Note: the PDK is modified. The flow below ran on IHP SG13G2 with a modified .lib file, in which the cells' delays, pin capacitances and power were randomly rescaled. The results are therefore not those of the original IHP SG13G2. The other PDK files (.lef, .gds, wire RC) are unchanged.

--- src/rtl/uart_tx_sched_pkg.sv ---
// Shared types for the UART transmit scheduler: FSM states, grant encodings, grant arbitration.
// Combinational helpers only; nothing here holds state.
// No flow control of its own; it only encodes decisions made in uart_tx_sched.
package uart_tx_sched_pkg;

    typedef enum logic [1:0] {
        S_IDLE      = 2'd0,
        S_LAUNCH    = 2'd1,
        S_WAIT_BUSY = 2'd2,
        S_WAIT_DONE = 2'd3
    } state_t;

    localparam logic GNT_PS2 = 1'b0;
    localparam logic GNT_CPU = 1'b1;

    // Round-robin pick: with both sources pending, the one that did not win last time goes next.
    function automatic logic pick_grant(input logic ps2_ne, input logic cpu_ne, input logic last_grant);
        if (ps2_ne && cpu_ne) begin
            return (last_grant == GNT_CPU) ? GNT_PS2 : GNT_CPU;
        end
        return cpu_ne ? GNT_CPU : GNT_PS2;
    endfunction

endpackage

--- src/rtl/uart_tx_sched_if.sv ---
// Producer/consumer bundle around the UART scheduler: PS/2 and CPU byte strobes in, UART launch out.
// Pure wiring; no latency.
// Producers are never stalled; overflow shows up as cpu_full / ps2_drop only.
interface uart_tx_sched_if;
    logic       ps2_valid;
    logic [7:0] ps2_byte;
    logic       cpu_wen;
    logic [7:0] cpu_byte;
    logic       cpu_full;
    logic       ps2_drop;
    logic       uart_busy;
    logic       uart_tx_en;
    logic [7:0] uart_tx_data;
    logic       sched_idle;

    modport master (
        output ps2_valid, ps2_byte, cpu_wen, cpu_byte, uart_busy,
        input  cpu_full, ps2_drop, uart_tx_en, uart_tx_data, sched_idle
    );

    modport slave (
        input  ps2_valid, ps2_byte, cpu_wen, cpu_byte, uart_busy,
        output cpu_full, ps2_drop, uart_tx_en, uart_tx_data, sched_idle
    );
endinterface

--- src/rtl/uart_tx_sched_byte_fifo.sv ---
// Small byte FIFO with registered count; read data is the head entry, visible combinationally.
// Push lands one cycle later; pop advances the head at the clock edge.
// A push while full is discarded even if a pop happens in the same cycle.
module byte_fifo #(
    parameter int DEPTH_LOG2 = 2
) (
    input  logic                  clk,
    input  logic                  reset_n,
    input  logic                  push,
    input  logic [7:0]            push_data,
    input  logic                  pop,
    output logic [7:0]            data,
    output logic                  empty,
    output logic                  full,
    output logic [DEPTH_LOG2:0]   count
);
    localparam int DEPTH = 1 << DEPTH_LOG2;

    logic [7:0]            mem [DEPTH];
    logic [DEPTH_LOG2-1:0] wr_ptr;
    logic [DEPTH_LOG2-1:0] rd_ptr;
    logic                  push_ok;
    logic                  pop_ok;

    assign full    = (count == (DEPTH_LOG2+1)'(DEPTH));
    assign empty   = (count == '0);
    assign push_ok = push && !full;
    assign pop_ok  = pop && !empty;
    assign data    = mem[rd_ptr];

    always_ff @(posedge clk or negedge reset_n) begin
        if (!reset_n) begin
            wr_ptr <= '0;
            rd_ptr <= '0;
            count  <= '0;
        end else begin
            if (push_ok) wr_ptr <= wr_ptr + 1'b1;
            if (pop_ok)  rd_ptr <= rd_ptr + 1'b1;
            case ({push_ok, pop_ok})
                2'b10:   count <= count + 1'b1;
                2'b01:   count <= count - 1'b1;
                default: count <= count;
            endcase
        end
    end

    always_ff @(posedge clk) begin
        if (push_ok) mem[wr_ptr] <= push_data;
    end
endmodule

--- src/rtl/uart_tx_sched.sv ---
// Round-robin scheduler sharing one UART between PS/2 echo and CPU bytes; optional stats via UART_SCHED_STATS_EN.
// Push into empty FIFO while idle -> uart_tx_en two cycles later; one byte per UART frame + 2 cycles.
// Producers never stall; paces on uart_busy, abandons the handshake if busy never rises.
module uart_tx_sched
    import uart_tx_sched_pkg::*;
#(
    parameter int DEPTH_LOG2   = 2,
    parameter int BUSY_TIMEOUT = 16
) (
    input  logic             clk,
    input  logic             reset_n,
    uart_tx_sched_if.slave   bus
`ifdef UART_SCHED_STATS_EN
    ,
    output logic [15:0]      drop_count,
    output logic [15:0]      sent_count
`endif
);
    localparam int TW = (BUSY_TIMEOUT > 2) ? $clog2(BUSY_TIMEOUT) : 1;

    state_t              state;
    state_t              state_nx;
    logic                last_grant;
    logic                grant;
    logic [TW-1:0]       timer;
    logic [7:0]          ps2_data;
    logic [7:0]          cpu_data;
    logic [7:0]          tx_data;
    logic                tx_en;
    logic                ps2_drop;
    logic                ps2_empty;
    logic                ps2_full;
    logic                cpu_empty;
    logic                cpu_full;
    logic                pop_ps2;
    logic                pop_cpu;
    logic                load;
    logic [DEPTH_LOG2:0] ps2_count;
    logic [DEPTH_LOG2:0] cpu_count;

    byte_fifo #(.DEPTH_LOG2(DEPTH_LOG2)) u_ps2_fifo (
        .clk       (clk),
        .reset_n   (reset_n),
        .push      (bus.ps2_valid),
        .push_data (bus.ps2_byte),
        .pop       (pop_ps2),
        .data      (ps2_data),
        .empty     (ps2_empty),
        .full      (ps2_full),
        .count     (ps2_count)
    );

    byte_fifo #(.DEPTH_LOG2(DEPTH_LOG2)) u_cpu_fifo (
        .clk       (clk),
        .reset_n   (reset_n),
        .push      (bus.cpu_wen),
        .push_data (bus.cpu_byte),
        .pop       (pop_cpu),
        .data      (cpu_data),
        .empty     (cpu_empty),
        .full      (cpu_full),
        .count     (cpu_count)
    );

    assign grant = pick_grant(!ps2_empty, !cpu_empty, last_grant);

    always_comb begin
        state_nx = state;
        pop_ps2  = 1'b0;
        pop_cpu  = 1'b0;
        load     = 1'b0;
        case (state)
            S_IDLE: begin
                if (!ps2_empty || !cpu_empty) begin
                    load     = 1'b1;
                    pop_ps2  = (grant == GNT_PS2);
                    pop_cpu  = (grant == GNT_CPU);
                    state_nx = S_LAUNCH;
                end
            end
            S_LAUNCH:    state_nx = S_WAIT_BUSY;
            // A UART that never raises busy still releases the scheduler; the byte is treated as sent.
            S_WAIT_BUSY: begin
                if (bus.uart_busy)                       state_nx = S_WAIT_DONE;
                else if (timer == TW'(BUSY_TIMEOUT - 1)) state_nx = S_IDLE;
            end
            S_WAIT_DONE: if (!bus.uart_busy) state_nx = S_IDLE;
            default:     state_nx = S_IDLE;
        endcase
    end

    always_ff @(posedge clk or negedge reset_n) begin
        if (!reset_n) begin
            state      <= S_IDLE;
            last_grant <= GNT_CPU;
            tx_data    <= 8'h00;
            tx_en      <= 1'b0;
            timer      <= '0;
            ps2_drop   <= 1'b0;
        end else begin
            state    <= state_nx;
            tx_en    <= (state_nx == S_LAUNCH);
            ps2_drop <= bus.ps2_valid && ps2_full;
            if (load) begin
                last_grant <= grant;
                tx_data    <= (grant == GNT_CPU) ? cpu_data : ps2_data;
            end
            if (state == S_LAUNCH)         timer <= '0;
            else if (state == S_WAIT_BUSY) timer <= timer + 1'b1;
        end
    end

    assign bus.uart_tx_en   = tx_en;
    assign bus.uart_tx_data = tx_data;
    assign bus.ps2_drop     = ps2_drop;
    assign bus.cpu_full     = cpu_full;
    assign bus.sched_idle   = (state == S_IDLE) && (ps2_count == '0) && (cpu_count == '0);

`ifdef UART_SCHED_STATS_EN
    logic [1:0]  drop_inc;
    logic [16:0] drop_sum;

    // Both sources can overflow in the same cycle, so the increment is 0..2 and saturates at 16'hFFFF.
    assign drop_inc = {1'b0, bus.ps2_valid && ps2_full} + {1'b0, bus.cpu_wen && cpu_full};
    assign drop_sum = {1'b0, drop_count} + {15'd0, drop_inc};

    always_ff @(posedge clk or negedge reset_n) begin
        if (!reset_n) begin
            drop_count <= 16'd0;
            sent_count <= 16'd0;
        end else begin
            drop_count <= drop_sum[16] ? 16'hFFFF : drop_sum[15:0];
            if (state == S_LAUNCH) sent_count <= sent_count + 16'd1;
        end
    end
`endif
endmodule

--- src/flat_wrapper.sv ---
// flat-port wrapper written by rule: the top's interface ports become plain ports
module uart_tx_sched_flat import uart_tx_sched_pkg::*;
#(
    parameter int DEPTH_LOG2   = 2,
    parameter int BUSY_TIMEOUT = 16
)
  (clk, reset_n, bus_ps2_valid, bus_ps2_byte, bus_cpu_wen, bus_cpu_byte, bus_uart_busy, bus_cpu_full, bus_ps2_drop, bus_uart_tx_en, bus_uart_tx_data, bus_sched_idle);
  uart_tx_sched_if bus_i ();
  input  logic clk;
  input  logic reset_n;
  input wire logic [$bits(bus_i.ps2_valid)-1:0] bus_ps2_valid;
  input wire logic [$bits(bus_i.ps2_byte)-1:0] bus_ps2_byte;
  input wire logic [$bits(bus_i.cpu_wen)-1:0] bus_cpu_wen;
  input wire logic [$bits(bus_i.cpu_byte)-1:0] bus_cpu_byte;
  input wire logic [$bits(bus_i.uart_busy)-1:0] bus_uart_busy;
  output wire logic [$bits(bus_i.cpu_full)-1:0] bus_cpu_full;
  output wire logic [$bits(bus_i.ps2_drop)-1:0] bus_ps2_drop;
  output wire logic [$bits(bus_i.uart_tx_en)-1:0] bus_uart_tx_en;
  output wire logic [$bits(bus_i.uart_tx_data)-1:0] bus_uart_tx_data;
  output wire logic [$bits(bus_i.sched_idle)-1:0] bus_sched_idle;
  assign bus_i.ps2_valid = bus_ps2_valid;
  assign bus_i.ps2_byte = bus_ps2_byte;
  assign bus_i.cpu_wen = bus_cpu_wen;
  assign bus_i.cpu_byte = bus_cpu_byte;
  assign bus_i.uart_busy = bus_uart_busy;
  assign bus_cpu_full = bus_i.cpu_full;
  assign bus_ps2_drop = bus_i.ps2_drop;
  assign bus_uart_tx_en = bus_i.uart_tx_en;
  assign bus_uart_tx_data = bus_i.uart_tx_data;
  assign bus_sched_idle = bus_i.sched_idle;
  uart_tx_sched #(.DEPTH_LOG2(DEPTH_LOG2), .BUSY_TIMEOUT(BUSY_TIMEOUT)) u_core (.clk(clk), .reset_n(reset_n), .bus(bus_i));
endmodule
--- config.mk ---
export PLATFORM = ihp-sg13g2
export DESIGN_NAME = uart_tx_sched_flat
export DESIGN_NICKNAME = d
export VERILOG_FILES = /design/src/rtl/uart_tx_sched_pkg.sv /design/src/rtl/uart_tx_sched_if.sv /design/src/rtl/uart_tx_sched_byte_fifo.sv /design/src/rtl/uart_tx_sched.sv /design/src/flat_wrapper.sv
export SDC_FILE = /design/constraint.sdc
export NUM_CORES = 1
export LEC_CHECK = 0
export ABC_AREA = 1
export BUFFER_PORTS_ARGS = -buffer_cell sg13g2_buf_4
export CORE_ASPECT_RATIO = 1.2
export CORE_MARGIN = 18
export CORE_UTILIZATION = 64
export CTS_CLUSTER_DIAMETER = 200
export DETAILED_ROUTE_END_ITERATION = 10
export GPL_TIMING_DRIVEN = 0
export LIB_FILES = /design/modified/sg13g2_stdcell_typ_1p20V_25C.lib
export PLACE_DENSITY_LB_ADDON = 0.3
export SLEW_MARGIN = 5
export SYNTH_ARGS = -nofsm -noshare
export SYNTH_HDL_FRONTEND = slang
export SYNTH_SLANG_ARGS = --single-unit
export TNS_END_PERCENT = 10
--- constraint.sdc ---
create_clock -name clk -period 2.8 [get_ports clk]
set_input_delay 0.14 -clock clk [delete_from_list [all_inputs] [get_ports clk]]
set_output_delay 0.14 -clock clk [all_outputs]
set_load 0.05 [all_outputs]
--- ihp-sg13g2_excerpts/config.mk ---
# Some lines of ihp-sg13g2/config.mk
# The design's config.mk overrides what is set with ?=.
export DONT_USE_CELLS += \
sg13g2_lgcp_1 \
sg13g2_sighold \
sg13g2_slgcp_1 \
sg13g2_dfrbp_2
export MIN_ROUTING_LAYER    ?= Metal2
export MAX_ROUTING_LAYER    ?= Metal5
--- ihp-sg13g2_excerpts/tech.lef ---
# Some lines of ihp-sg13g2/lef/sg13g2_tech.lef
LAYER Metal1
  TYPE ROUTING ;
  DIRECTION HORIZONTAL ;
  PITCH 0.42 ;
  WIDTH 0.16 ;
END Metal1
LAYER Metal2
  TYPE ROUTING ;
  DIRECTION VERTICAL ;
  PITCH 0.48 ;
  WIDTH 0.20 ;
END Metal2
LAYER Metal3
  TYPE ROUTING ;
  DIRECTION HORIZONTAL ;
  PITCH 0.42 ;
  WIDTH 0.20 ;
END Metal3
LAYER Metal4
  TYPE ROUTING ;
  DIRECTION VERTICAL ;
  PITCH 0.48 ;
  WIDTH 0.20 ;
END Metal4
LAYER Metal5
  TYPE ROUTING ;
  DIRECTION HORIZONTAL ;
  PITCH 0.42 ;
  WIDTH 0.20 ;
END Metal5
# Some lines of ihp-sg13g2/lef/sg13g2_stdcell.lef
SITE CoreSite
  CLASS CORE ;
  SIZE 0.48 BY 3.78 ;
END CoreSite
--- ihp-sg13g2_excerpts/setRC.tcl ---
# Some lines of ihp-sg13g2/setRC.tcl
# kohm/um and pF/um, for estimates until the routed wires are extracted.
set_layer_rc -layer Metal2 -resistance 2.53519E-03 -capacitance 1.69121E-04
set_layer_rc -layer Metal3 -resistance 1.54329E-03 -capacitance 1.82832E-04
set_layer_rc -layer Metal4 -resistance 6.31424E-04 -capacitance 1.66454E-04
set_layer_rc -layer Metal5 -resistance 6.84051E-04 -capacitance 8.57431E-05
set_wire_rc -signal -resistance 2.07259E-03 -capacitance 1.73072E-04
set_wire_rc -clock -resistance 2.48603E-03 -capacitance 1.44812E-04
--- ihp-sg13g2_excerpts/modified/cells.lib ---
/* modified .lib: these are not the original PDK's values */
/* Excerpt of the modified library that the flow read. Cells: for some kinds of gate, the type with
   the most total area after synthesis (run 1). Some cells of the worst setup path after layout (run
   1) are included. Some of that path's arcs have their delay table, with only the index points near
   the path's slews and loads. Where several tables fit an arc's edges, the slowest sets its delay;
   tables that set no delay on this path are left out. Further tables are examples, with their first
   few index points only. Other cells, attributes and tables are omitted. */
/* /design/modified/sg13g2_stdcell_typ_1p20V_25C.lib (modified) */
library (sg13g2_stdcell_typ_1p20V_25C) {
  delay_model : table_lookup;
  capacitive_load_unit (1,pf);
  leakage_power_unit : "1pW";
  time_unit : "1ns";
  voltage_unit : "1V";
  nom_voltage : 1.2;
  power_lut_template (POWER_7x7ds1) {
    variable_1 : input_transition_time;
    variable_2 : total_output_net_capacitance;
  }
  lu_table_template (TIMING_DELAY_7x7ds1) {
    variable_1 : input_net_transition;
    variable_2 : total_output_net_capacitance;
  }
  power_lut_template (passive_POWER_7x1ds1) {
    variable_1 : input_transition_time;
  }
  cell (sg13g2_a21o_1) {
    area : 12.7008;
    pin (X) {
      direction : "output";
      function : "((A1*A2)+B1)";
      timing () {
        related_pin : "A2";
        timing_sense : positive_unate;
        timing_type : combinational;
        when : "!B1";
        cell_rise (TIMING_DELAY_7x7ds1) {
          index_1 ("0.174, 0.3294");
          index_2 ("0.001, 0.0234");
          values ( \
            "0.230317, 0.347129", \
            "0.289607, 0.409611" \
          );
        }
      }
    }
    pin (A1) {
      direction : "input";
      capacitance : 0.00334262;
    }
    pin (A2) {
      direction : "input";
      capacitance : 0.00345303;
    }
    pin (B1) {
      direction : "input";
      capacitance : 0.0032369;
    }
  }
  cell (sg13g2_a21oi_1) {
    area : 9.072;
    cell_leakage_power : 185.453;
    pin (Y) {
      direction : "output";
      function : "!((A1*A2)+B1)";
      internal_power () {
        related_pin : "B1";
        rise_power (POWER_7x7ds1) {
          index_1 ("0.0186, 0.0966, 0.174");
          index_2 ("0.001, 0.0234, 0.039");
          values ( \
            "0.00154335, 0.00185128, 0.00182287", \
            "0.00150244, 0.00168001, 0.00171306", \
            "0.00160842, 0.00162732, 0.00166827" \
          );
        }
      }
    }
    pin (A1) {
      direction : "input";
      capacitance : 0.00370712;
    }
    pin (A2) {
      direction : "input";
      capacitance : 0.00375087;
    }
    pin (B1) {
      direction : "input";
      capacitance : 0.0035403;
    }
  }
  cell (sg13g2_buf_1) {
    area : 7.2576;
    pin (X) {
      direction : "output";
      function : "A";
      timing () {
        related_pin : "A";
        timing_sense : positive_unate;
        timing_type : combinational;
        cell_rise (TIMING_DELAY_7x7ds1) {
          index_1 ("0.0186, 0.0966");
          index_2 ("0.0234, 0.039, 0.0648");
          values ( \
            "0.167207, 0.230392, 0.334688", \
            "0.216381, 0.279669, 0.3838" \
          );
        }
      }
    }
    pin (A) {
      direction : "input";
      capacitance : 0.00264817;
    }
  }
  cell (sg13g2_buf_2) {
    area : 9.072;
    cell_leakage_power : 481.094;
    pin (X) {
      direction : "output";
      function : "A";
      timing () {
        related_pin : "A";
        timing_sense : positive_unate;
        timing_type : combinational;
        cell_rise (TIMING_DELAY_7x7ds1) {
          index_1 ("0.0966, 0.174, 0.3294");
          index_2 ("0.001, 0.0468");
          values ( \
            "0.135587, 0.238848", \
            "0.170713, 0.276122", \
            "0.221548, 0.33309" \
          );
        }
      }
    }
    pin (A) {
      direction : "input";
      capacitance : 0.00306453;
    }
  }
  cell (sg13g2_dfrbpq_1) {
    area : 48.9888;
    cell_leakage_power : 709.617;
    pin (Q) {
      direction : "output";
      function : "IQ";
      timing () {
        related_pin : "CLK";
        timing_sense : non_unate;
        timing_type : rising_edge;
        cell_fall (TIMING_DELAY_7x7ds1) {
          index_1 ("0.0186, 0.0966, 0.174");
          index_2 ("0.0234, 0.039, 0.0648");
          values ( \
            "0.303221, 0.35341, 0.436246", \
            "0.357937, 0.408324, 0.491116", \
            "0.394555, 0.444888, 0.527654" \
          );
        }
      }
    }
    pin (CLK) {
      direction : "input";
      capacitance : 0.00296356;
      internal_power () {
        rise_power (passive_POWER_7x1ds1) {
          index_1 ("0.0186, 0.0966, 0.174");
          values ( \
            "0.0102735, 0.00991427, 0.00993882" \
          );
        }
      }
    }
    pin (D) {
      direction : "input";
      capacitance : 0.00151899;
    }
    pin (RESET_B) {
      direction : "input";
      capacitance : 0.00544273;
    }
    ff (IQ,IQN) {
      clear : "RESET_B'";
      clocked_on : "CLK";
      next_state : "D";
    }
  }
  cell (sg13g2_inv_1) {
    area : 5.4432;
    cell_leakage_power : 112.776;
    pin (Y) {
      direction : "output";
      function : "!(A)";
      timing () {
        related_pin : "A";
        timing_sense : negative_unate;
        timing_type : combinational;
        cell_rise (TIMING_DELAY_7x7ds1) {
          index_1 ("0.0186, 0.0966");
          index_2 ("0.001, 0.0234, 0.039");
          values ( \
            "0.0372221, 0.153663, 0.231928", \
            "0.0720985, 0.230556, 0.311939" \
          );
        }
      }
    }
    pin (A) {
      direction : "input";
      capacitance : 0.00321154;
    }
  }
  cell (sg13g2_nand2_1) {
    area : 7.2576;
    cell_leakage_power : 168.178;
    pin (Y) {
      direction : "output";
      function : "!(A*B)";
      timing () {
        related_pin : "A";
        timing_sense : negative_unate;
        timing_type : combinational;
        cell_fall (TIMING_DELAY_7x7ds1) {
          index_1 ("0.0186, 0.0966, 0.174");
          index_2 ("0.001, 0.0234");
          values ( \
            "0.0575852, 0.237111", \
            "0.101099, 0.316294", \
            "0.125626, 0.384288" \
          );
        }
      }
    }
    pin (A) {
      direction : "input";
      capacitance : 0.00334768;
    }
    pin (B) {
      direction : "input";
      capacitance : 0.00345462;
    }
  }
  cell (sg13g2_nor2_1) {
    area : 7.2576;
    cell_leakage_power : 183.261;
    pin (Y) {
      direction : "output";
      function : "!(A+B)";
      internal_power () {
        related_pin : "B";
        rise_power (POWER_7x7ds1) {
          index_1 ("0.0186, 0.0966");
          index_2 ("0.001, 0.0234");
          values ( \
            "0.00184645, 0.0021918", \
            "0.00177749, 0.00198243" \
          );
        }
      }
    }
    pin (A) {
      direction : "input";
      capacitance : 0.00273661;
    }
    pin (B) {
      direction : "input";
      capacitance : 0.00262715;
    }
  }
  cell (sg13g2_nor2_2) {
    area : 10.8864;
    pin (Y) {
      direction : "output";
      function : "!(A+B)";
      timing () {
        related_pin : "A";
        timing_sense : negative_unate;
        timing_type : combinational;
        cell_rise (TIMING_DELAY_7x7ds1) {
          index_1 ("0.0966, 0.174");
          index_2 ("0.001, 0.0234");
          values ( \
            "0.0997377, 0.217668", \
            "0.118599, 0.255561" \
          );
        }
      }
    }
    pin (A) {
      direction : "input";
      capacitance : 0.00522299;
    }
    pin (B) {
      direction : "input";
      capacitance : 0.00504389;
    }
  }
  cell (sg13g2_o21ai_1) {
    area : 9.072;
    cell_leakage_power : 310.268;
    pin (Y) {
      direction : "output";
      function : "!((A1+A2)*B1)";
      timing () {
        related_pin : "A2";
        timing_sense : negative_unate;
        timing_type : combinational;
        cell_rise (TIMING_DELAY_7x7ds1) {
          index_1 ("0.0966, 0.174, 0.3294");
          index_2 ("0.001, 0.0234");
          values ( \
            "0.122177, 0.350269", \
            "0.150873, 0.398645", \
            "0.192273, 0.488574" \
          );
        }
      }
    }
    pin (A1) {
      direction : "input";
      capacitance : 0.00310183;
    }
    pin (A2) {
      direction : "input";
      capacitance : 0.00307335;
    }
    pin (B1) {
      direction : "input";
      capacitance : 0.00295286;
    }
  }
  cell (sg13g2_tiehi) {
    area : 7.2576;
    cell_leakage_power : 151.553;
    pin (L_HI) {
      direction : "output";
      function : "1";
    }
  }
  cell (sg13g2_xnor2_1) {
    area : 14.5152;
    cell_leakage_power : 346.685;
    pin (Y) {
      direction : "output";
      function : "!(A^B)";
      timing () {
        related_pin : "A";
        timing_sense : non_unate;
        timing_type : combinational;
        cell_rise (TIMING_DELAY_7x7ds1) {
          index_1 ("0.0186, 0.0966, 0.174");
          index_2 ("0.001, 0.0234, 0.039");
          values ( \
            "0.102809, 0.352324, 0.522296", \
            "0.154862, 0.413122, 0.583781", \
            "0.187199, 0.465634, 0.637767" \
          );
        }
      }
    }
    pin (A) {
      direction : "input";
      capacitance : 0.00635262;
    }
    pin (B) {
      direction : "input";
      capacitance : 0.00574979;
    }
  }
}
Results with the modified .lib:
* The excerpt's cells in the synthesized netlist (run 1)
** Instances and area
- dfrbpq_1 :: count 95, area of all instances 4653.9 um^2
- a21oi_1 :: count 76, area of all instances 689.5 um^2
- nor2_1 :: count 81, area of all instances 587.9 um^2
- o21ai_1 :: count 60, area of all instances 544.3 um^2
- nand2_1 :: count 66, area of all instances 479.0 um^2
- inv_1 :: count 46, area of all instances 250.4 um^2
- xnor2_1 :: count 6, area of all instances 87.1 um^2
- buf_2 :: count 9, area of all instances 81.6 um^2
- nor2_2 :: count 7, area of all instances 76.2 um^2
- buf_1 :: count 6, area of all instances 43.5 um^2
- a21o_1 :: count 2, area of all instances 25.4 um^2
- tiehi :: count 1, area of all instances 7.3 um^2
- other types (13) :: count 52, area of all instances 622.0 um^2
- all cells :: count 507, area of all instances 8148.2 um^2

* Worst setup path after layout (run 1), arc by arc
Extracted parasitics: loads include the wires, and delays are computed at the effective capacitance, not at the whole load.
** Start of the path
- Path kind :: register -> register
- Launch clock arrival :: 0.5367 ns
** Arc by arc
- dfrbpq_1 :: arc CLK to Q, edges rise to fall, input wire delay 0.0000 ns, slew at the input 0.0560 ns, fanout 4, load capacitance 0.0240 pF, arc delay 0.3311 ns
- nor2_2 :: arc A to Y, edges fall to rise, input wire delay 0.0004 ns, slew at the input 0.1151 ns, fanout 3, load capacitance 0.0176 pF, arc delay 0.1947 ns
- nand2_1 :: arc A to Y, edges rise to fall, input wire delay 0.0001 ns, slew at the input 0.1559 ns, fanout 3, load capacitance 0.0114 pF, arc delay 0.2353 ns
- o21ai_1 :: arc A2 to Y, edges fall to rise, input wire delay 0.0001 ns, slew at the input 0.1861 ns, fanout 2, load capacitance 0.0127 pF, arc delay 0.2852 ns
- buf_2 :: arc A to X, edges rise to rise, input wire delay 0.0002 ns, slew at the input 0.2398 ns, fanout 3, load capacitance 0.0147 pF, arc delay 0.2244 ns
- buf_1 :: arc A to X, edges rise to rise, input wire delay 0.0002 ns, slew at the input 0.0697 ns, fanout 8, load capacitance 0.0465 pF, arc delay 0.2922 ns
- buf_2 :: arc A to X, edges rise to rise, input wire delay 0.0008 ns, slew at the input 0.2813 ns, fanout 3, load capacitance 0.0149 pF, arc delay 0.2390 ns
- buf_1 :: arc A to X, edges rise to rise, input wire delay 0.0001 ns, slew at the input 0.0725 ns, fanout 8, load capacitance 0.0506 pF, arc delay 0.3111 ns
- a21o_1 :: arc A2 to X, edges rise to rise, input wire delay 0.0004 ns, slew at the input 0.3055 ns, fanout 1, load capacitance 0.0044 pF, arc delay 0.2988 ns
** End of the path
- Arrival time :: 2.9508 ns
- Required time :: 3.1644 ns
- Path slack :: 0.2136 ns

Results with the modified .lib:
==> metrics.md, run 1 <==
| Metric | Value |
|---|---|
| ANT cells | 0 |
| Metal3 wire length | between 6 and 7 mm |
| Clock latency on the worst-skew pair | between 0.5 and 0.6 ns |
| # IOs | 33 |
| Metal4 wire len | approximately 1.0 mm |
| Count of different cell masters after synthesis | 25 |
| Worst EP arrival | a little under 3 ns |
| Tot GR Track Use | roughly 10% |
| Global-route wire length before repair | between 20 and 30 mm |
| Dpl ws | approximately 0.16 ns |
| Max Cap Viol | 0 |
| Initial Util | ~66% |
| CP endpoint kind | flop |
| H-tree levels | 4 |
| CP Class | flop to flop |
| Synth area leader | dfrbpq_1 |
| Tmin final | 2.59 ns |
| Fin worst setup slack | between 0.2 and 0.25 ns |
| Tap Cells | 0 |
| Outcome | complete, but fails checks |
| Hold Crit Class | input pin to flop |
| Cells after Synth | ~500 |
| Vias/cell | between 5 and 6 |
| Placed cell area | 0.00927 mm2 |
| Die Ht | ~160 um |
| Max-fanout violation count | 1 |
| Grt ovf | 0 |
| Fin area | about 0.010 mm2 |
| WL Metal2 | roughly 8.7 mm |
| Netlist Area Pre-Place | between 0.008 and 0.009 mm2 |
| Startpoint types | flop |
| Max Freq | just under 400 MHz |
| Drt pass-1 iters | 5 |
| Max-Slew Margin vs Limit | between 70% and 80% |
| Wire per inst | 23.8 um |
| Cell Pwr Density | 506 mW/mm2 |
| Post-route ant nets | 0 |
| Via count | slightly below 4000 |
| Core Area | around 0.012 mm2 |
| CTS tree | built |
| Sequential cell area fraction in the yosys report | a little under three fifths |
| Port bufs | 32 |
| Reg clk slew, reported paths | 0.06 ns |
| Post-synth top area share | a little under three fifths |
| Failing checks | fanout limit |
| Die ar. | between 0.02 and 0.025 mm2 |
| DRC viols | 0 |
| Peak supply drop | 0.00588 V |
| Ys Warns | 1 |
| Worst-Margin Slew | 0.504 ns |
| Vias in the first global route | between 3000 and 4000 |
| Final weighted congestion in routability-driven placement | just under 0.5 |
| DRT iter0 DRCs | 229 |
| Syn avg cell area | ~16 um2 |
| Worst-path maximum fanout | 8 |
| Fin Clk Skew | between 0.006 and 0.007 ns |
| Sink count of the clock tree | 95 |
| Maximum buffer depth of the clock tree | 2 |
| Final net count | roughly 690 |
| Req. time, crit path | between 3 and 4 ns |
| CTS Root Cell | buf_4 |
| Share of layout cells above drive strength 1 | about 14% |
| Fin crit share | about 92% |
| HPWL after DPL | around 12 mm |
| Detailed Route WL | between 15 and 20 mm |
| Post-synthesis register bit count | between 90 and 100 |
| Pins Over Slew Limit | 0 |
| Largest net degree at the start of global routing | 17 |
| TritonCTS buffer count | 17 |
| Leakage | between 400 and 500 nW |
| Final hold vios | 0 |
| Final setup viols | 0 |
| Synth-to-layout area growth | 22.5% |
| Setup TNS | 0 ns |
| DIE WIDTH | between 100 and 150 um |
| # rows | 32 |
| Initial antenna violation count | 0 |
| RSZ-0062 raised after global routing | yes |
| Synth area leaders | dfrbpq_1 57%, a21oi_1 8.5%, nor2_1 7.2%, o21ai_1 6.7%, nand2_1 5.9% |
==> synthesized netlist by cell type <==
master and number:
a21o_1 2, a21oi_1 76, a21oi_2 1, a22oi_1 8
buf_1 6, buf_2 9, buf_4 3, buf_8 3
dfrbpq_1 95, inv_1 46, inv_2 2, inv_4 2
inv_8 1, nand2_1 66, nand2_2 6, nand3_1 3
nor2_1 81, nor2_2 7, nor2b_1 5, nor2b_2 2
nor3_1 10, nor3_2 6, o21ai_1 60, tiehi 1
xnor2_1 6
==> state kept, by name, indices dropped and copies added, names as in the netlist <==
name	cells
u_core.last_grant	1
u_core.u_cpu_fifo.rd_ptr	2
u_core.bus.uart_tx_en	1
u_core.bus.ps2_drop	1
u_core.u_ps2_fifo.count	3
u_core.u_cpu_fifo.count	3
u_core.u_ps2_fifo.wr_ptr	2
u_core.u_ps2_fifo.mem	32
u_core.bus.uart_tx_data	8
u_core.u_ps2_fifo.rd_ptr	2
u_core.u_cpu_fifo.mem	32
u_core.state	2
u_core.timer	4
u_core.u_cpu_fifo.wr_ptr	2
==> what timing repair did <==
action,in CTS,in global routing
setup buffers,0,3
resized for setup,0,3
hold endpoints to repair,44,0
endpoints found under the setup margin,0,9
hold buffers,16,0
==> cells in the final DEF, fill, tap and decap left out <==
cell and count:
dfrbpq_1 95, nor2_1 81, a21oi_1 76, nand2_1 66, tiehi 64, o21ai_1 60
inv_1 46, buf_4 36, buf_1 34, buf_8 20, dlygate4sd3_1 16, buf_2 12
nor3_1 10, a22oi_1 8, nor2_2 7, nand2_2 6, xnor2_1 6, nor3_2 6
nor2b_1 5, nand3_1 3, inv_4 3, a21o_1 2, nor2b_2 2, inv_8 1
inv_2 1, a21oi_2 1
==> critical path: stages (launching register included) <==
cell	delay, ns
dfrbpq_1	0.33
nor2_2	0.19
nand2_1	0.24
o21ai_1	0.29
buf_2	0.22
buf_1	0.29
buf_2	0.24
buf_1	0.31
a21o_1	0.30
==> stage by stage <==
step           power (W)  hold WS [ns]  cells  util [%]
3_5_place_dp     0.00434         0.429    630      74.6
6_report         0.00505        0.0277    667      80.3
2_1_floorplan    0.00378         0.281    570         -
4_1_cts          0.00502        0.0182    664      80.0
3_3_place_gp     0.00417         0.421    602      73.0
5_1_grt          0.00535       0.00732    667      80.3
==> worst paths after layout <==
check	from	to	slack, ns	depth (start not counted)
max in group asynchronous	reset_n	u_core.u_cpu_fifo.count[0]	1.69	4
min reg2reg	u_core.u_ps2_fifo.mem[1][1]	u_core.u_ps2_fifo.mem[1][1]	0.49	2
min	bus_uart_busy	u_core.state[0]	0.03	3
max	u_core.u_ps2_fifo.count[0]	u_core.last_grant	0.21	8
min in group asynchronous	reset_n	u_core.bus.uart_tx_data[7]	0.38	2
max reg2reg	u_core.u_ps2_fifo.count[0]	u_core.last_grant	0.21	8
==> cells by family after synthesis <==
| group | after synthesis | share of synthesized area (%) |
|---|---|---|
| and+or+nand+nor | 186 | 18.3 |
| xor gates and xnor gates | 6 | 1.07 |
| DFF | 95 | 57.1 |
| buffers and inverters | 72 | 6.68 |
| other | 1 | 0.0891 |
| AOI/OAI and AO/OA | 147 | 16.7 |
==> metal layers <==
layer	part of all wire [%]	global-route usage (%)	up-vias
Metal5	0.11	0	-
Metal4	6.4	0.230	2
Metal3	39	13.8	189
Metal2	55	28.7	1785
Metal1	-	-	2000
==> where the power goes <==
part | switching, W | total, W | internal, W
clock network | 0.000342 | 0.000657 | 0.000314
registers | 0.000248 | 0.00276 | 0.00251
logic | 0.00116 | 0.00163 | 0.000478
total | 0.00175 | 0.00505 | 0.00330
==> final cells by class <==
| cell class | count | area, um2 |
|---|---|---|
| Sequential cell | 95 | 4650 |
| Multi-Input combinational cell | 339 | 2940 |
| Fill cell | 513 | 2440 |
| Timing Repair Buffer | 79 | 971 |
| Tie cell | 64 | 464 |
| Clock buffer | 18 | 401 |
| Inverter | 51 | 308 |
| Buffer | 21 | 240 |
No activity file was read; power rests on OpenSTA's default activity.
==> inputs of run 2 (changes only) <==
--- a/config.mk
+++ b/config.mk
@@ -15,6 +15,7 @@
 export GPL_TIMING_DRIVEN = 0
 export LIB_FILES = /design/modified/sg13g2_stdcell_typ_1p20V_25C.lib
 export PLACE_DENSITY_LB_ADDON = 0.3
+export SETUP_SLACK_MARGIN = 0.4
 export SLEW_MARGIN = 5
 export SYNTH_ARGS = -nofsm -noshare
 export SYNTH_HDL_FRONTEND = slang
Results with the modified .lib:
==> run 2 against run 1 <==
The flow still finishes with violations (fanout limit). Cell area rose by 1.3%. Global-route usage is 0.19 points higher. Sequential share of layout area fell by 0.61 points. Non-clock buffer count is 17 higher. Critical path depth is 1 higher. Sequential cell count is the same. Sequential power barely moved. Final cell count rose by 2.5%. Setup slack improved by 0.15 ns. Clock skew fell by 0.00077 ns. Largest cell class unchanged.
==> metrics.md, run 2 (same netlist as run 1, synthesis figures left out) <==
| Metric | Value |
|---|---|
| Max-Slew Margin vs Limit | between 80% and 90% |
| Worst-Margin Slew | approximately 0.43 ns |
| Max-fanout violation count | 1 |
| Port bufs | 32 |
| Req. time, crit path | around 3.2 ns |
| Vias in the first global route | roughly 4000 |
| Share of layout cells above drive strength 1 | between 15 and 20% |
| Clock latency on the worst-skew pair | roughly 0.55 ns |
| FF-to-FF End | u_core.u_ps2_fifo.mem[1][6] |
| Detailed Route WL | approximately 17 mm |
| DRC viols | 0 |
| Synth-to-layout area growth | 24.1% |
| Crit path from | u_core.u_ps2_fifo.count[0] |
| DIE WIDTH | 139 um |
| Vias/cell | roughly 6 |
| Sink count of the clock tree | 95 |
| CP top delay family | simple AND/OR/NAND/NOR gates |
| Largest net degree at the start of global routing | 17 |
| Critical Path, Cell by Cell | nor2_2 -> a21oi_2 -> inv_4 -> nor2_2 -> nand2_2 -> buf_4 -> buf_1 -> nand2_1 -> o21ai_1 |
| Final setup viols | 0 |
| Cell Pwr Density | roughly 510 mW/mm2 |
| Fin worst setup slack | between 0.3 and 0.4 ns |
| Die ar. | 0.0222 mm2 |
| ANT cells | 0 |
| TritonCTS buffer count | 17 |
| Fin Clk Skew | between 0.005 and 0.006 ns |
| Peak supply drop | about 0.0058 V |
| Die Ht | about 160 um |
| Failing checks | fanout limit |
| Via count | about 4000 |
| Hold Crit Class | input pin to flop |
| Pins Over Slew Limit | 0 |
| Max incr delay on CP | roughly 0.36 ns |
| Maximum buffer depth of the clock tree | 2 |
| Final net count | approximately 700 |
| Origin of the critical flop-to-flop path | u_core.u_ps2_fifo.count[0] |
| DRT iter0 DRCs | approximately 340 |
| Max Cap Viol | 0 |
| Crit path capture | u_core.u_ps2_fifo.mem[1][6] |
| Worst Hold Launch | bus_uart_busy |
| Wire per inst | between 20 and 25 um |
| Most common cell after layout, fill and taps aside | dfrbpq_1 |
| CP endpoint kind | flop |
| WP buf/inv | 3 |
| FF-to-FF setup slack | around 0.36 ns |
| Fin crit share | 87.0% |
| Slowest cell on crit path | dfrbpq_1 |
| Initial antenna violation count | 0 |
| Final-layout fill cell count | 488 |
| Core Area | ~0.012 mm2 |
| Dpl ws | ~0.16 ns |
| HPWL after DPL | 11.7 mm |
| CP Class | flop to flop |
| Setup TNS | 0 ns |
| Final hold vios | 0 |
| CTS tree | built |
| Tmin final | about 2.4 ns |
| Leakage | approximately 480 nW |
| Reg2Reg Depth | 9 |
| Most frequent cells in the layout | 95 x dfrbpq_1, 81 x nor2_1, 76 x a21oi_1, 66 x nand2_1, 64 x tiehi |
| Reg clk slew, reported paths | 0.06 ns |
| Final weighted congestion in routability-driven placement | 0.482 |
| Worst EP arrival | roughly 2.8 ns |
| CTS Root Cell | buf_4 |
| # IOs | 33 |
| # rows | 32 |
| Outcome | complete, but fails checks |
| Startpoint types | flop |
| Drt pass-1 iters | 5 |
| Grt ovf | 0 |
| Cell repeated most along the worst path | nor2_2 |
| RSZ-0062 raised after global routing | yes |
| Worst-path maximum fanout | 8 |
| Post-route ant nets | 0 |
| Tap Cells | 0 |
| H-tree levels | 4 |
| Instance count on the critical path | 9 |
| Global-route wire length before repair | roughly 26 mm |
| Initial Util | around 66% |
| Max Freq | ~410 MHz |
| Tot GR Track Use | 10.4% |
-- run 2: cell types whose count changed in the layout (fill, tap and decap cells not counted), sizes merged --
| cell | previous run | this run |
|---|---|---|
| buf | 102 | 119 |
-- run 2: worst min path at each step --
stage	end	slack (ns)	cells after the start
2_1_floorplan	u_core.bus.ps2_drop	0.28	0
3_3_place_gp	u_core.u_ps2_fifo.mem[3][6]	0.42	3
3_5_place_dp	u_core.u_ps2_fifo.mem[3][2]	0.43	3
4_1_cts	u_core.u_cpu_fifo.mem[1][6]	0.02	3
5_1_grt	u_core.state[0]	0.007	3
6_report	u_core.state[0]	0.02	3
-- run 2: repair_timing --
item                                   CTS  global route
resized for setup                        6             7
setup buffers                            4            16
pin swaps                                3             5
endpoints found under the hold margin   44             0
setup endpoints to repair               43            64
hold buffers                            16             0
-- run 2: cell type report --
cell class / instances / area, um2 / area share, %
flip-flops and latches: 95 / 4650 / 46.0
repair buffers: 96 / 1100 / 10.8
inverters: 51 / 308 / 3.05
tie cells: 64 / 464 / 4.59
clock buffers: 18 / 401 / 3.96
plain buffers: 21 / 240 / 2.37
multi-input cells: 339 / 2950 / 29.2
-- run 2: routing by layer --
layer   part of all wire [%]  routed length (um)  GRT usage (%)  up-vias
Metal5                     0                   0              0        -
Metal4                   7.9                1330          0.230        0
Metal3                    39                6530           14.1      227
Metal2                    53                9030           29.2     1842
Metal1                     -                   -              -     2027
-- run 2: worst min-delay path, stage by stage --
cell	delay, ns
buf_4	0.08
nand2_1	0.12
nand2_1	0.15
-- run 2: metrics by stage --
stage	utilization (%)	cell area [um2]	power (W)	cells	hold slack, ns
5_1_grt	81.4	10100	0.00541	684	0.00732
2_1_floorplan	-	8610	0.00378	570	0.281
6_report	81.4	10100	0.00512	684	0.0213
4_1_cts	80.3	9980	0.00503	668	0.0182
3_3_place_gp	73.0	9070	0.00417	602	0.421
3_5_place_dp	74.6	9270	0.00434	630	0.429
-- run 2: power breakdown --
part	internal [W]	switching, W
clock	0.000315	0.000349
combinational	0.000495	0.00119
sequential	0.00251	0.000255
==> inputs of run 3 (changes only) <==
--- a/config.mk
+++ b/config.mk
@@ -5,11 +5,10 @@
 export SDC_FILE = /design/constraint.sdc
 export NUM_CORES = 1
 export LEC_CHECK = 0
-export ABC_AREA = 1
 export BUFFER_PORTS_ARGS = -buffer_cell sg13g2_buf_4
 export CORE_ASPECT_RATIO = 1.2
 export CORE_MARGIN = 18
-export CORE_UTILIZATION = 64
+export CORE_UTILIZATION = 63
 export CTS_CLUSTER_DIAMETER = 200
 export DETAILED_ROUTE_END_ITERATION = 10
 export GPL_TIMING_DRIVEN = 0
Results with the modified .lib:
==> run 3 against run 2 <==
The flow still finishes with violations (fanout limit). Clock power fell by 0.9%. Critical path depth shrank 3. Sequential share of layout area up 2.4 points. Die area fell by 1.6%. Non-clock buffer count is 35 lower. Power decreased by 1.7%. Combinational power fell by 10%. Global-route usage down 2.2 points. Clock skew is 0.0010 ns higher. Wire length down 28%. Cell area shrank 5.0%. Synthesized cell count fell by 37%.
==> metrics.md, run 3 <==
| Metric | Value |
|---|---|
| HPWL after DPL | 8.89 mm |
| Most frequent cells in the layout | 94 x dfrbpq_1, 64 x mux2_1, 64 x tiehi, 35 x buf_4, 26 x a21oi_1 |
| Most common cell after layout, fill and taps aside | dfrbpq_1 |
| Share of layout cells above drive strength 1 | 16.5% |
| Post-synth top area share | ~59% |
| Tmin final | between 2 and 2.5 ns |
| Initial antenna violation count | 0 |
| FF-to-FF setup slack | 0.50 ns |
| Via count | about 2800 |
| Netlist Area Pre-Place | just under 0.008 mm2 |
| Syn avg cell area | approximately 25 um2 |
| CTS tree | built |
| Post-route ant nets | 0 |
| Final net count | between 400 and 500 |
| Global-route wire length before repair | a little under 20 mm |
| H-tree levels | 4 |
| CP Class | flop to flop |
| Most common cell in the netlist | dfrbpq_1 |
| # rows | 32 |
| Reg clk slew, reported paths | around 0.060 ns |
| FF-to-FF End | u_core.bus.uart_tx_data[7] |
| Max Freq | 434 MHz |
| ANT cells | 0 |
| Fin Clk Skew | a little under 0.007 ns |
| Fin crit share | 82.3% |
| Cells after Synth | between 300 and 400 |
| Synth area leaders | dfrbpq_1 59%, mux2_1 15%, mux4_1 7.8%, a21oi_1 3.0%, xnor2_1 2.0% |
| Max Cap Viol | 0 |
| Count of different cell masters after synthesis | 34 |
| DIE WIDTH | about 140 um |
| Post-synthesis register bit count | 95 |
| Vias/cell | 5.98 |
| Final setup viols | 0 |
| Origin of the critical flop-to-flop path | u_core.u_cpu_fifo.rd_ptr[0] |
| Maximum buffer depth of the clock tree | 2 |
| Final weighted congestion in routability-driven placement | 0.475 |
| Final hold vios | 0 |
| Synth-to-layout area growth | 22.3% |
| Port bufs | 32 |
| DRC viols | 0 |
| Ys Warns | 1 |
| Peak supply drop | roughly 0.0067 V |
| Tot GR Track Use | 8.19% |
| Max incr delay on CP | between 0.5 and 0.6 ns |
| Max-fanout violation count | 1 |
| Worst hold-check slack | around 0.09 ns |
| Slowest cell on crit path | mux4_1 |
| Sequential cell area fraction in the yosys report | around 59% |
| Cell Pwr Density | roughly 520 mW/mm2 |
| Detailed Route WL | roughly 12 mm |
| Die Ht | approximately 160 um |
| Critical Path, Cell by Cell | buf_2 -> buf_1 -> mux4_1 -> nor2b_1 -> a21oi_1 -> a21oi_1 |
| CP top delay family | buffers and inverters |
| Initial Util | between 60 and 70% |
| Sink count of the clock tree | 95 |
| Pins Over Slew Limit | 0 |
| Startpoint types | flop |
| WP buf/inv | 2 |
| Worst EP arrival | 2.64 ns |
| Worst Hold Launch | bus_cpu_wen |
| Leakage | approximately 560 nW |
| Reg2Reg Depth | 6 |
| Max-Slew Margin vs Limit | 63.8% |
| Outcome | complete, but fails checks |
| Tap Cells | 0 |
| Setup TNS | 0 ns |
| Hold Crit Class | input pin to flop |
| Synth area leader | dfrbpq_1 |
| Worst Hold End | u_core.u_cpu_fifo.count[2] |
| Grt ovf | 0 |
| CTS Root Cell | buf_4 |
| Failing checks | fanout limit |
| Post-synth top cells | 95 x dfrbpq_1, 64 x mux2_1, 26 x a21oi_1 |
| # IOs | 33 |
| Drt pass-1 iters | 4 |
| Worst-Margin Slew | slightly above 0.9 ns |
| Wire per inst | 26.1 um |
| RSZ-0062 raised after global routing | yes |
| Worst-path maximum fanout | 8 |
| Clock latency on the worst-skew pair | about 0.55 ns |
| Hold depth | 4 |
| Synth Flop Type | dfrbpq_1 |
| Req. time, crit path | roughly 3.1 ns |
| Largest net degree at the start of global routing | 17 |
| Vias in the first global route | 2982 |
| CP endpoint kind | flop |
| Cell repeated most along the worst path | a21oi_1 |
| Core Area | 0.0123 mm2 |
| TritonCTS buffer count | 17 |
| Die ar. | 0.0218 mm2 |
| DRT iter0 DRCs | roughly 170 |
## run 3: kinds of logic (layout without fill, tap and decap cells)
logic type	Yosys count	after routing	share of synthesized area, %
buffers and inverters	24	108	2.54
other	1	64	0.0924
AOI/OAI and AO/OA	40	40	4.97
xor gates and xnor gates	14	14	2.59
DFF	95	95	59.3
muxes	80	80	22.5
and+or+nand+nor	65	65	8.02
## run 3: through the flow
stage / setup slack (ns) / instance area (um2) / std cells / util, % / power (W)
2_1_floorplan: 0.752 / 8310 / 382 / - / 0.00392
3_3_place_gp: 0.531 / 8780 / 414 / 71.6 / 0.00426
3_5_place_dp: 0.384 / 8890 / 429 / 72.5 / 0.00437
4_1_cts: 0.410 / 9580 / 465 / 78.2 / 0.00504
5_1_grt: 0.369 / 9610 / 466 / 78.4 / 0.00529
6_report: 0.496 / 9610 / 466 / 78.4 / 0.00503
## run 3: timing repair
| item | 4_1_cts | 5_1_grt |
|---|---|---|
| setup endpoints to repair | 3 | 15 |
| pin swaps | 0 | 1 |
| hold endpoints to repair | 68 | 0 |
| hold buffers | 18 | 0 |
| setup buffers | 0 | 1 |
| gates resized for setup | 1 | 2 |
## run 3: layout make-up
cell class | count | area [um2]
multi-input cells | 199 | 2990
tie cells | 64 | 464
plain buffers | 16 | 149
flip-flops and latches | 95 | 4660
inverters | 8 | 50.8
repair buffers | 66 | 894
fillers | 429 | 2640
clock buffers | 18 | 401
## run 3: how the worst max path moves through the flow
stage / cells past startpoint / startpoint / to
after floorplan: 4 / u_core.u_cpu_fifo.count[0] / u_core.u_cpu_fifo.mem[0][0]
after global placement: 5 / u_core.u_ps2_fifo.count[0] / u_core.u_ps2_fifo.mem[0][7]
after detailed placement: 9 / u_core.u_ps2_fifo.count[0] / u_core.bus.uart_tx_data[6]
after CTS: 9 / u_core.u_cpu_fifo.count[0] / u_core.bus.uart_tx_data[6]
after global routing: 6 / u_core.u_cpu_fifo.rd_ptr[0] / u_core.bus.uart_tx_data[7]
final: 6 / u_core.u_cpu_fifo.rd_ptr[0] / u_core.bus.uart_tx_data[7]
## run 3: worst min-delay path, delay by kind of cell
kind | cells | cell delay, ns
simple gates | 2 | 0.21
buf+inv | 1 | 0.09
compound gates | 1 | 0.14
## run 3: report_power, final
part	internal [W]	switching [W]	total [W]
combinational	0.000773	0.000747	0.00152
clock	0.000315	0.000342	0.000658
sequential	0.00256	0.000290	0.00285
total	0.00365	0.00138	0.00503
## run 3: per-layer routing
metal	vias to the layer above	part of all wire (%)	track usage (%)	routed length, um
Metal1	1475	-	-	-
Metal5	-	0	0	0
Metal4	0	1.4	0.112	170
Metal2	1277	58	23.2	7080
Metal3	37	40	11.3	4910
